### config.mk
export PLATFORM = asap7
export DESIGN_NAME = dieu_khien_chinh_gio
export DESIGN_NICKNAME = d
export VERILOG_FILES = /design/src/rtl/dieu_khien_chinh_gio.sv
export SDC_FILE = /design/constraint.sdc
export NUM_CORES = 1
export LEC_CHECK = 0
export BUFFER_PORTS_ARGS = -buffer_cell BUFx2_ASAP7_75t_R
export CAP_MARGIN = 5
export CORE_MARGIN = 1
export CORE_UTILIZATION = 45
export CORNER = TC
export CTS_CLUSTER_DIAMETER = 25
export DETAILED_ROUTE_END_ITERATION = 16
export GPL_ROUTABILITY_DRIVEN = 0
export SETUP_SLACK_MARGIN = 40.0
export SYNTH_ARGS = -nofsm -noshare
export SYNTH_HDL_FRONTEND = slang
export SYNTH_SLANG_ARGS = --single-unit
### constraint.sdc
# times in ps, capacitances in fF
create_clock -name clk -period 502 [get_ports clk]
set_input_delay 50.2 -clock clk [delete_from_list [all_inputs] [get_ports clk]]
set_output_delay 50.2 -clock clk [all_outputs]
set_load 0.5 [all_outputs]
### src/rtl/dieu_khien_chinh_gio.sv
// Adjust-mode controller for the digital clock: debounced MODE/INC,
// RUN/SEC/MIN/HOUR cycling, increment strobes, hold-repeat, timeout.
module dieu_khien_chinh_gio #(
  parameter int unsigned DEBOUNCE_CYCLES = 1_000_000,
  parameter int unsigned HOLD_CYCLES     = 50_000_000,
  parameter int unsigned REPEAT_CYCLES   = 20_000_000,
  parameter int unsigned TIMEOUT_CYCLES  = 1_000_000_000
) (
  input  logic       clk,
  input  logic       rst_n,
  input  logic       btn_mode,
  input  logic       btn_inc,
  output logic [1:0] gt_mod,
  output logic       inc_sec,
  output logic       inc_min,
  output logic       inc_hour,
  output logic       run_en
);

  localparam int DW = $clog2(DEBOUNCE_CYCLES + 1);
  localparam int HW = $clog2(HOLD_CYCLES + 1);
  localparam int RW = $clog2(REPEAT_CYCLES + 1);
  localparam int TW = $clog2(TIMEOUT_CYCLES + 1);
  localparam int PW = (HW > RW) ? HW : RW;

  typedef enum logic [1:0] {
    RUN  = 2'b00,
    SEC  = 2'b01,
    MIN  = 2'b10,
    HOUR = 2'b11
  } state_e;

  // bit 0 = MODE, bit 1 = INC
  logic [1:0]         s1_q, s2_q;
  logic [1:0]         deb_q, deb_d, debp_q;
  logic [1:0][DW-1:0] dcnt_q, dcnt_d;

  state_e        state_q, state_d;
  logic [2:0]    inc_q, inc_d;
  logic          rep_on_q, rep_on_d;
  logic          rep_ph_q, rep_ph_d;
  logic [PW-1:0] rep_cnt_q, rep_cnt_d;
  logic [TW-1:0] to_cnt_q, to_cnt_d;

  logic          mode_ev, inc_ev, adj;
  logic          timeout, rep_fire;
  logic [2:0]    inc_sel;
  logic [PW-1:0] rep_lim;

  always_comb begin
    for (int b = 0; b < 2; b++) begin
      deb_d[b]  = deb_q[b];
      dcnt_d[b] = '0;
      if (s2_q[b] != deb_q[b]) begin
        if (dcnt_q[b] == DW'(DEBOUNCE_CYCLES - 1))
          deb_d[b] = s2_q[b];
        else
          dcnt_d[b] = dcnt_q[b] + DW'(1);
      end
    end
  end

  always_comb begin
    mode_ev  = deb_q[0] & ~debp_q[0];
    inc_ev   = deb_q[1] & ~debp_q[1];
    adj      = state_q != RUN;
    inc_sel  = {state_q == HOUR, state_q == MIN, state_q == SEC};
    rep_lim  = rep_ph_q ? PW'(REPEAT_CYCLES - 1)
                        : PW'(HOLD_CYCLES - 1);
    timeout  = adj && (to_cnt_q == TW'(TIMEOUT_CYCLES - 1));
    rep_fire = rep_on_q && deb_q[1] && adj
               && (rep_cnt_q == rep_lim);

    state_d   = state_q;
    inc_d     = '0;
    rep_on_d  = rep_on_q & deb_q[1];
    rep_ph_d  = rep_ph_q;
    rep_cnt_d = rep_on_q ? rep_cnt_q + PW'(1) : '0;
    to_cnt_d  = adj ? to_cnt_q + TW'(1) : '0;

    // mode beats timeout beats INC press beats repeat
    if (mode_ev) begin
      state_d  = state_e'(state_q + 2'd1);
      rep_on_d = 1'b0;
      to_cnt_d = '0;
    end else if (timeout) begin
      state_d  = RUN;
      rep_on_d = 1'b0;
      to_cnt_d = '0;
    end else if (inc_ev && adj) begin
      inc_d     = inc_sel;
      rep_on_d  = 1'b1;
      rep_ph_d  = 1'b0;
      rep_cnt_d = '0;
      to_cnt_d  = '0;
    end else if (rep_fire) begin
      inc_d     = inc_sel;
      rep_ph_d  = 1'b1;
      rep_cnt_d = '0;
      to_cnt_d  = '0;
    end
  end

  always_ff @(posedge clk) begin
    if (!rst_n) begin
      s1_q      <= '1;
      s2_q      <= '1;
      deb_q     <= '1;
      debp_q    <= '1;
      dcnt_q    <= '0;
      state_q   <= RUN;
      inc_q     <= '0;
      rep_on_q  <= 1'b0;
      rep_ph_q  <= 1'b0;
      rep_cnt_q <= '0;
      to_cnt_q  <= '0;
    end else begin
      s1_q      <= {btn_inc, btn_mode};
      s2_q      <= s1_q;
      deb_q     <= deb_d;
      debp_q    <= deb_q;
      dcnt_q    <= dcnt_d;
      state_q   <= state_d;
      inc_q     <= inc_d;
      rep_on_q  <= rep_on_d;
      rep_ph_q  <= rep_ph_d;
      rep_cnt_q <= rep_cnt_d;
      to_cnt_q  <= to_cnt_d;
    end
  end

  assign gt_mod   = state_q;
  assign run_en   = state_q == RUN;
  assign inc_sec  = inc_q[0];
  assign inc_min  = inc_q[1];
  assign inc_hour = inc_q[2];

endmodule

# --- After elaboration in Yosys (flattened, before gate mapping) ---
# Index checks and enable logic that the tools add are counted.
totals:
  ff_bits: 111
  input_bits: 4
  out_inout_bits: 6
  wordCells: 67
op_classes:
  addsub: 5
  eq_ne: 9
  n_mux: 13
  n_bitwise: 11
  n_reduce_logical: 16
ops:
  columns: ["cell", "count"]
  rows:
  - ["26-bit two-way mux", 6]
  - ["20-bit by 1-bit adder with 20-bit output (second input constant)", 2]
  - ["20-bit == test (second input constant)", 2]
  - ["30-bit by 1-bit adder with 30-bit output (second input constant)", 1]
  - ["30-bit == test (second input constant)", 1]
  - ["26-bit by 1-bit adder with 26-bit output (second input constant)", 1]
  - ["26-bit == test", 1]
  - ["3-bit OR reduction", 3]
  - ["1-bit NOT", 8]
  - ["3-bit two-way mux", 2]
  - ["2-bit nonzero test", 3]
  - ["6-bit OR reduction", 1]
  - ["1-bit logical AND", 5]
  - ["2-bit == test (second input constant)", 2]
  - ["2-bit two-way mux", 2]
  - ["2-bit AND reduction", 2]
  - ["1-bit AND", 3]
  - ["1-bit two-way mux", 3]
  - ["3-bit AND reduction", 1]
  - ["2-bit by 1-bit adder with 2-bit output (second input constant)", 1]
  - ["2-bit by 1-bit == test with 1-bit output (second input constant)", 1]
  - ["2-bit logical NOT", 1]
  - ["1-bit inequality test", 2]

# --- Longest topological paths before layout ---
# Gate-level depths: netlist (run 1).
logic_depth:
  word_depth: 7
  mapped_depth: 8
  depth_no_buf: 7

# --- Worst setup path after synthesis (run 1) ---
# No wires, ideal clock.
synth_path:
  path_type: "register to register"
  startpoint: "register dcnt_q[0] (netlist name)"
  endpoint: "register dcnt_q[18] (netlist name)"
  setup_time_ps: 14.9
  arrival_time_ps: 351.5
  required_time_ps: 487.1
  slack_ps: 135.6
  path_stages_with_launch: 9
  n_path_buf: 2
  period_less_slack_ps: 366.4
  cell_sequence: "DFFHQNx1 OR5x1 OR5x1 BUFx3 OR5x1 BUFx3 OR3x1 XOR2x2 AND2x4"
synth_via:
  elab_chain_cells: 2
  elab_cells_between_ends: 3
  classes_between: "1 x add/sub; 1 x eq/ne; 1 x reduce/logical"
synth_lines:
  columns: ["element", "line_no", "source"]
  rows:
  - ["start: declaration", "36", "logic [1:0][DW-1:0] dcnt_q, dcnt_d;"]
  - ["start signal: assignment", "122", "dcnt_q <= dcnt_d;"]
  - ["parallel branches: the longest is 2 deep, another holds 20-bit by 1-bit adder with 20-bit output", null, null]
# Several ways; the timed one is not identified.
# A chain may end at the register's enable or synchronous reset.

# --- Worst setup path in the final report (run 1) ---
layout_path:
  startpoint: "register to_cnt_q[0]"
  endpoint: "register to_cnt_q[1]"
layout_via:
  elab_chain_cells: 3
  elab_cells_between_ends: 4
  classes_between: "1 x add/sub; 1 x eq/ne; 2 x reduce/logical"
layout_lines:
  columns: ["element", "line_no", "source"]
  rows:
  - ["start: declaration", "43", "logic [TW-1:0] to_cnt_q, to_cnt_d;"]
  - ["start signal: assignment", "128", "to_cnt_q <= to_cnt_d;"]
  - ["parallel branches: the longest is 3 deep, another holds 30-bit by 1-bit adder with 30-bit output", null, null]
# Several ways; the timed one is not identified.

==> results.md, run 1 <==
- Crit end category: register
- Seq/Total Area, Yosys: 46.4%
- Area grow syn2layout: 5.62%
- Levels on crit path: 7
- VDD IR max: 2.05 mV
- Top post-synthesis cells by count: DFFHQNx1 (111), AND3x1 (68), NAND2x1 (65)
- Drt wl/cell: 1.66 microns
- Total Routed Length: 1020 microns
- MaxCap Viol Count: 0
- Die W: 14.4 microns
- Avg Inst Size Synth: 0.136 sq um
- Reg-to-Reg End: to_cnt_q[1]
- Number of fill cells: 782
- Max FO, Critical Path: 17
- WP data arrival: 465 ps
- Via density: 6.89
- Largest stage delay, worst path: 71 ps
- Reg2reg start: to_cnt_q[0]
- #FFs+latches synth: 111
- Setup TNS: 0 ps
- Largest net degree at the start of global routing: 27
- Crit path max-delay family: simple AND/OR/NAND/NOR gates
- Iter 0 DRT Violations: 95
- Final worst path period share: 79.0%
- Number of global-route vias before repair: 3949
- Fmax: 2520 MHz
- WP data required: 570 ps
- Pwr Density: 5360 mW/mm^2
- DRC viols: 0
- Die Area: 209 sq um
- I/O pin total: 10
- Period minus WS final: 397 ps
- Dominant cells by area after synthesis: DFFHQNx1 (46%), AND3x1 (8.5%), NAND2x1 (8.2%)
- Final non-filler cell total: 613
- Vias: 4224
- HPWL after DPL: 715 microns
- Cell row count: 45
- Status: complete, no violations
- Critical Path Source Type: register
- Top FF cell, synth: DFFHQNx1
- Top cell type's share of synthesized area: 46.4%
- Core Area: 151 sq um
- RSZ-0062 raised after global routing: false
- First-pass GRT wire length: 1720 microns
- Cell count after synthesis: 511
- Syn nets: 515
- IO Port Bufs: 9
- Cts bufs inserted: 9
- Final Hold Vio Count: 0
- GRT Util Overall: 6.18%
- Crit path kind: register to register
- Mapped Area: 69.8 sq um
- Overflow after GRT: 0
- Yosys cell types: 30
- Starting Density: 46.2%
- Yosys warns: 1
- CTS max path bufs: 2
- Critical path's slowest cell: DFFHQNx1
- Hold Crit Class: primary input to register
- Crit. Startpoint: to_cnt_q[0]
- Nets@finish: 524
- Detail Route Antenna Nets: 0
- Setup crit end: to_cnt_q[1]
- Max Clock Skew: 5.10 ps
- Post_cts resized: 0
- Clk pin slew, worst setup/hold paths: 29 ps
- Die height: 14.4 microns
- # setup viols final: 0
- CP Cell Sequence: OR5x1, OR5x1, NOR2x1, AOI211x1, AND4x1, BUFx3, AND2x2
- Clock Latency Late Sink: 67 ps
- CTS tree: done
- Fraction of registers with async set/reset: 0%
- R2R cell count: 7
- Critical path buffers and inverters: 1
- Ant. Diodes: 0
- Leading area contributor after synthesis: DFFHQNx1
- Hold_sp: rst_n
- Clk root buf: BUFx4
- Max transition margin: 55.8%
- Layout cell share with drive strength beyond 1: 22.6%
- Count leader, synth: DFFHQNx1
- # clock sinks: 111
- R2R Setup Slk: 105 ps
- Slew @ Worst Pin: 142 ps
- Router iterations before antenna repair: 4
- H-Tree Depth: 3
- Total power: 395 uW
- Max-slew violation count: 0
- Leak pwr: 0.0654 uW
- Top cell by count, worst path: OR5x1
- Inst Count DP: 597
[worst min path at each step]
stage              end  cells after the start
2_1_floorplan  s2_q[0]                      1
3_3_place_gp   s2_q[1]                      1
3_5_place_dp   s2_q[0]                      1
4_1_cts        s1_q[0]                      2
5_1_grt        s2_q[0]                      2
6_report       s2_q[0]                      2
[sequential cells by signal, indices dropped and copies added, names as in the netlist]
name	cells
inc_q	3
rep_cnt_q	26
s1_q	2
rep_ph_q	1
debp_q	2
to_cnt_q	30
dcnt_q	40
s2_q	2
gt_mod	2
deb_q	2
rep_on_q	1
[logic make-up after synthesis]
| kind of cell | count (synthesis) | share of synthesized area [%] |
|---|---|---|
| buffers and inverters | 44 | 3.47 |
| AOI/OAI and AO/OA | 39 | 6.38 |
| and+or+nand+nor | 297 | 39.1 |
| xor gates and xnor gates | 20 | 4.62 |
| DFF | 111 | 46.4 |
[power breakdown]
group          switching [uW]  leakage (uW)  total [uW]  internal, uW
clock network            78.7       0.00179         131          52.0
registers               0.450        0.0242         260           260
logic                    2.28        0.0394        3.95          1.63
[per-stage QoR]
step	util, %	hold slack (ps)	setup WS [ps]	area, sq um
2_1_floorplan	-	45.7	136	69.8
3_3_place_gp	47.7	46.3	116	72.0
3_5_place_dp	47.7	45.9	111	72.0
4_1_cts	48.7	0.0262	109	73.5
5_1_grt	48.8	5.27	90.4	73.7
6_report	48.8	9.32	105	73.7
[what timing repair did]
action | in CTS | in global routing
setup buffers | 0 | 0
hold endpoints to repair | 0 | 2
hold buffers | 0 | 2
[layer usage]
metal  vias to the layer above  track usage [%]  wire length (microns)
M7                           -                0                      0
M4                          16             2.28                     48
M3                         102             12.4                    501
M5                           0             1.45                     14
M1                        1789                -                      -
M6                           0                0                      0
M2                        2317             14.0                    456
[area by class of cell]
| type | instances | area [sq um] | share of cell area [%] |
|---|---|---|---|
| well taps | 90 | 2.62 | 3.56 |
| repair buffers | 12 | 0.889 | 1.21 |
| flip-flops and latches | 111 | 32.4 | 43.9 |
| multi-input cells | 356 | 35.0 | 47.5 |
| clock buffers | 14 | 1.50 | 2.04 |
| inverters | 30 | 1.33 | 1.80 |
[placed cells by master, fill, tap and decap left out]
master,netlist,layout
NAND2x1,65,65
INVx2,1,1
BUFx4f,0,2
OA211x2,6,6
AND4x1,17,17
NOR3x1,1,1
AND3x1,68,68
AO22x2,1,1
AOI211x1,1,1
OAI21x1,19,19
INVx1,29,29
BUFx2,9,13
DFFHQNx1,111,111
NOR2x1,13,13
OR3x1,33,33
XOR2x2,13,13
AND2x4,1,1
OA21x2,5,5
OR5x1,17,17
OR2x2,32,32
AND3x2,1,1
AOI22x1,1,1
XNOR2x2,6,6
AO21x1,5,5
NAND3x1,1,1
BUFx3,5,1
AND5x1,2,2
XNOR2x1,1,1
AND2x2,26,26
BUFx10,0,1
AOI21x1,1,1
BUFx4,0,9
OR4x1,20,20
Power figures use the tool's default switching activity.
==> inputs of run 2 (changes only) <==
- PLACE_DENSITY: default -> 0.65
- clock period: 502 -> 365 ps (I/O delays scaled with it)
==> results.md, run 2 (same netlist as run 1, synthesis figures left out) <==
- Iter 0 DRT Violations: 125
- I/O pin total: 10
- Status: complete, no violations
- GRT Util Overall: 6.67%
- HPWL after DPL: 756 microns
- Total power: 568 uW
- Setup TNS: 0 ps
- Fmax: 3030 MHz
- Commonest non-fill, non-tap cell in the layout: DFFHQNx1
- Top cell by count, worst path: OR5x1
- VDD IR max: 2.59 mV
- Ant. Diodes: 0
- Smallest hold slack: 6.48 ps
- Layout cell share with drive strength beyond 1: 32.6%
- Inst Count DP: 627
- Crit end category: register
- DR WL M4: 76 microns
- Most frequent cells in the layout: DFFHQNx1 (111), AND3x1 (68), BUFx3 (67)
- Largest stage delay, worst path: 65 ps
- H-Tree Depth: 3
- Max reg flops: 40
- WP data required: 420 ps
- Cts bufs inserted: 9
- Largest net degree at the start of global routing: 20
- # setup viols final: 0
- Nets@finish: 597
- CTS max path bufs: 2
- IO Port Bufs: 9
- Max Clock Skew: 5.00 ps
- Via density: 6.68
- Max FO, Critical Path: 6
- Period minus WS final: 331 ps
- Critical path's slowest cell: OR5x1
- Vias: 4596
- Pwr Density: 7000 mW/mm^2
- Cell row count: 45
- Final non-filler cell total: 688
- Hold Crit Class: primary input to register
- Core Area: 151 sq um
- WP data arrival: 386 ps
- CTS tree: done
- Detail Route Antenna Nets: 0
- Die height: 14.4 microns
- Clk root buf: BUFx4
- Router iterations before antenna repair: 3
- R2R Setup Slk: 34 ps
- Number of global-route vias before repair: 4346
- Clock Latency Late Sink: 67 ps
- Total Routed Length: 1130 microns
- Largest registers: dcnt_q (40), to_cnt_q (30), rep_cnt_q (26)
- Die Area: 209 sq um
- Critical Path Source Type: register
- Drt wl/cell: 1.64 microns
- Starting Density: 46.2%
- Routed wl M3: 549 microns
- Most flops, register: dcnt_q
- MaxCap Viol Count: 0
- # clock sinks: 111
- Wl on M2: 491 microns
- Max transition margin: 78.8%
- Final worst path period share: 90.6%
- RSZ-0062 raised after global routing: true
- Max-slew violation count: 0
- Leak pwr: 0.0823 uW
- Finished Cell Area: 81.1 sq um
- Final Hold Vio Count: 0
- First-pass GRT wire length: 1890 microns
- Placed cell area: 75.1 sq um
- Area grow syn2layout: 16.3%
- Crit path kind: register to register
- Die W: 14.4 microns
- CP Cell Sequence: OR5x1, OR5x1, OR4x1, OR5x1, NAND2x1, AND3x2
- Clk pin slew, worst setup/hold paths: 29 ps
- Slew @ Worst Pin: 67.9 ps
- Overflow after GRT: 0
- DRC viols: 0
==> run 2: cell types whose count changed in the layout (fill, tap and decap cells not counted), moves of 2 or more <==
cell	delta
BUFx3	+66
BUFx10	+2
BUFx6f	+4
AND2x4	+7
AND2x2	-7
==> run 2: per-layer routing <==
layer / share of wire, % / track usage, %
M2: 43 / 15.9
M3: 49 / 13.1
M4: 6.7 / 2.30
M5: 1.1 / 1.20
M6: 0 / 0
M7: 0 / 0
==> run 2: stage by stage <==
| step | util (%) | setup slack, ps |
|---|---|---|
| 2_1_floorplan | - | 1.02 |
| 6_report | 53.8 | 34.4 |
| 3_3_place_gp | 49.8 | 18.7 |
| 4_1_cts | 52.5 | 31.5 |
| 3_5_place_dp | 49.8 | 13.5 |
| 5_1_grt | 53.8 | 27.5 |
==> run 2: path summary, 6_finish.rpt <==
kind | from | endpoint | cells past startpoint
setup / recovery | to_cnt_q[1] | to_cnt_q[28] | 6
hold / removal | btn_mode | s1_q[0] | 3
setup reg to reg | to_cnt_q[1] | to_cnt_q[28] | 6
hold reg to reg | s1_q[1] | s2_q[1] | 1
==> run 2: layout make-up <==
cell class | instances | area, sq um
fill | 745 | 69.8
timing repair buffer | 83 | 7.32
inverter | 30 | 1.33
clock inverter | 1 | 0.0729
tap | 90 | 2.62
multi-input combinational | 358 | 35.6
sequential | 111 | 32.4
clock buffer | 15 | 1.79
==> run 2: timing repair <==
item,in CTS,in global routing
gates resized for setup,3,8
setup buffers,21,17
endpoints found under the hold margin,7,0
pin swaps,14,20
hold buffers,3,0
gates cloned,1,3
setup endpoints to repair,60,50
==> run 2: power breakdown <==
group | switching, uW | leakage [uW] | internal [uW] | total (uW)
Combinational | 3.67 | 0.0557 | 3.33 | 7.06
Clock | 113 | 0.00234 | 90.5 | 203
Sequential | 0.436 | 0.0242 | 358 | 358
==> run 2: critical path: cells and delay by family, from the launching register on <==
kind,cells,cell delay [ps]
DFF,1,57
and+or+nand+nor,6,262
==> inputs of run 3 (changes only) <==
- PLACE_DENSITY: 0.65 -> default
- clock period: 365 -> 350 ps (I/O delays scaled with it)
==> results.md, run 3 (same netlist as run 1, synthesis figures left out) <==
- Status: complete, no violations
- CTS max path bufs: 2
- RSZ-0062 raised after global routing: true
- Grt M3 use: 14.2%
- Final Worst Setup Slack: 26.6 ps
- Die height: 14.4 microns
- Router iterations before antenna repair: 4
- Vias: 4623
- Drt wl/cell: 1.61 microns
- Largest stage delay, worst path: 60 ps
- Max transition margin: 74.5%
- Hold Crit Class: primary input to register
- Via density: 6.54
- IO Port Bufs: 9
- Number of global-route vias before repair: 4339
- Crit path kind: register to register
- CP Cell Sequence: OR5x1, OR5x1, OR4x1, OR5x1, NAND2x1, AND3x2
- H-Tree Depth: 3
- Placed cell area: 76.4 sq um
- GR Util M4: 2.30%
- Critical Path Source Type: register
- Max Clock Skew: 5.02 ps
- Number of fill cells: 771
- Max-slew violation count: 0
- Leak pwr: 0.0884 uW
- Detail Route Antenna Nets: 0
- DRC viols: 0
- Core Area: 151 sq um
- Clk pin slew, worst setup/hold paths: 29 ps
- Cell row count: 45
- CTS tree: done
- Area grow syn2layout: 19.6%
- Pwr Density: 6820 mW/mm^2
- Clock Latency Late Sink: 67 ps
- WP data arrival: 379 ps
- Largest registers: dcnt_q (40), to_cnt_q (30), rep_cnt_q (26)
- M2 Usage GRT: 15.7%
- Iter 0 DRT Violations: 140
- Starting Density: 46.2%
- Place WS: 15.0 ps
- VDD IR max: 2.69 mV
- Final Hold Vio Count: 0
- Most flops, register: dcnt_q
- Finished Cell Area: 83.5 sq um
- MaxCap Viol Count: 0
- Smallest hold slack: 4.61 ps
- Max reg flops: 40
- Fmax: 3090 MHz
- Ant. Diodes: 0
- Commonest non-fill, non-tap cell in the layout: DFFHQNx1
- Busiest grt layer: M2
- # setup viols final: 0
- Nets@finish: 618
- Die Area: 209 sq um
- Layout cell share with drive strength beyond 1: 35.3%
- Period minus WS final: 323 ps
- Max FO, Critical Path: 4
- HPWL after DPL: 754 microns
- Overflow after GRT: 0
- Crit end category: register
- I/O pin total: 10
- Die W: 14.4 microns
- Most frequent cells in the layout: DFFHQNx1 (111), BUFx3 (81), AND3x1 (68)
- Slew @ Worst Pin: 81.5 ps
- Setup TNS: 0 ps
- Cts bufs inserted: 9
- Total power: 570 uW
- Clk root buf: BUFx4
- # clock sinks: 111
- GRT Util Overall: 6.93%
- WP data required: 406 ps
- First-pass GRT wire length: 1950 microns
- Top cell by count, worst path: OR5x1
- Final worst path period share: 92.4%
- Largest net degree at the start of global routing: 16
- Critical path's slowest cell: OR5x1
- Total Routed Length: 1140 microns
-- run 3: changes by cell type in the layout (fill, tap and decap cells not counted), moves of 2 or more --
cell / previous run / this run
BUFx3: 67 / 81
BUFx6f: 4 / 11
AND2x2: 19 / 15
AND2x4: 8 / 12
BUFx10: 3 / 1
-- run 3: stage by stage --
stage               util, %  cells
floorplan                 -    511
global placement       50.6    639
detailed placement     50.6    639
CTS                    53.8    686
global route           55.3    707
finish                 55.3    707
-- run 3: metal layers --
layer / wire [microns] / vias up
M1: - / 1980
M2: 497 / 2500
M3: 574 / 130
M4: 54 / 13
M5: 14 / 0
M6: 0 / 0
M7: 0 / -
-- run 3: repair_timing --
action / 4_1_cts / 5_1_grt
resized for setup: 9 / 12
hold buffers: 3 / 1
pin swaps: 26 / 21
hold endpoints to repair: 8 / 1
cloned: 4 / 0
setup endpoints to repair: 56 / 80
setup buffers: 26 / 20
-- run 3: critical path, delay by kind of cell, from the launching register on --
| kind | cells | cell delay, ps |
|---|---|---|
| AND/OR/NAND/NOR | 6 | 255 |
| flip-flops | 1 | 57 |
-- run 3: cell type report --
class	count	area [sq um]	area share (%)
tap	90	2.62	3.14
inverter	30	1.33	1.59
clock buffer	14	1.50	1.80
timing repair buffer	105	9.64	11.5
multi-input combinational	357	36.0	43.1
sequential	111	32.4	38.8
-- run 3: path summary, 6_finish.rpt --
check	start	endpoint	slack [ps]	cells past startpoint
max reg2reg	to_cnt_q[0]	to_cnt_q[28]	27	6
max	to_cnt_q[0]	to_cnt_q[28]	27	6
min reg2reg	s1_q[0]	s2_q[0]	42	1
min	btn_inc	s1_q[1]	5	3
-- run 3: power by group --
| part | switching [uW] | internal [uW] |
|---|---|---|
| sequential | 0.458 | 373 |
| clock | 114 | 74.6 |
| combinational | 4.02 | 3.70 |
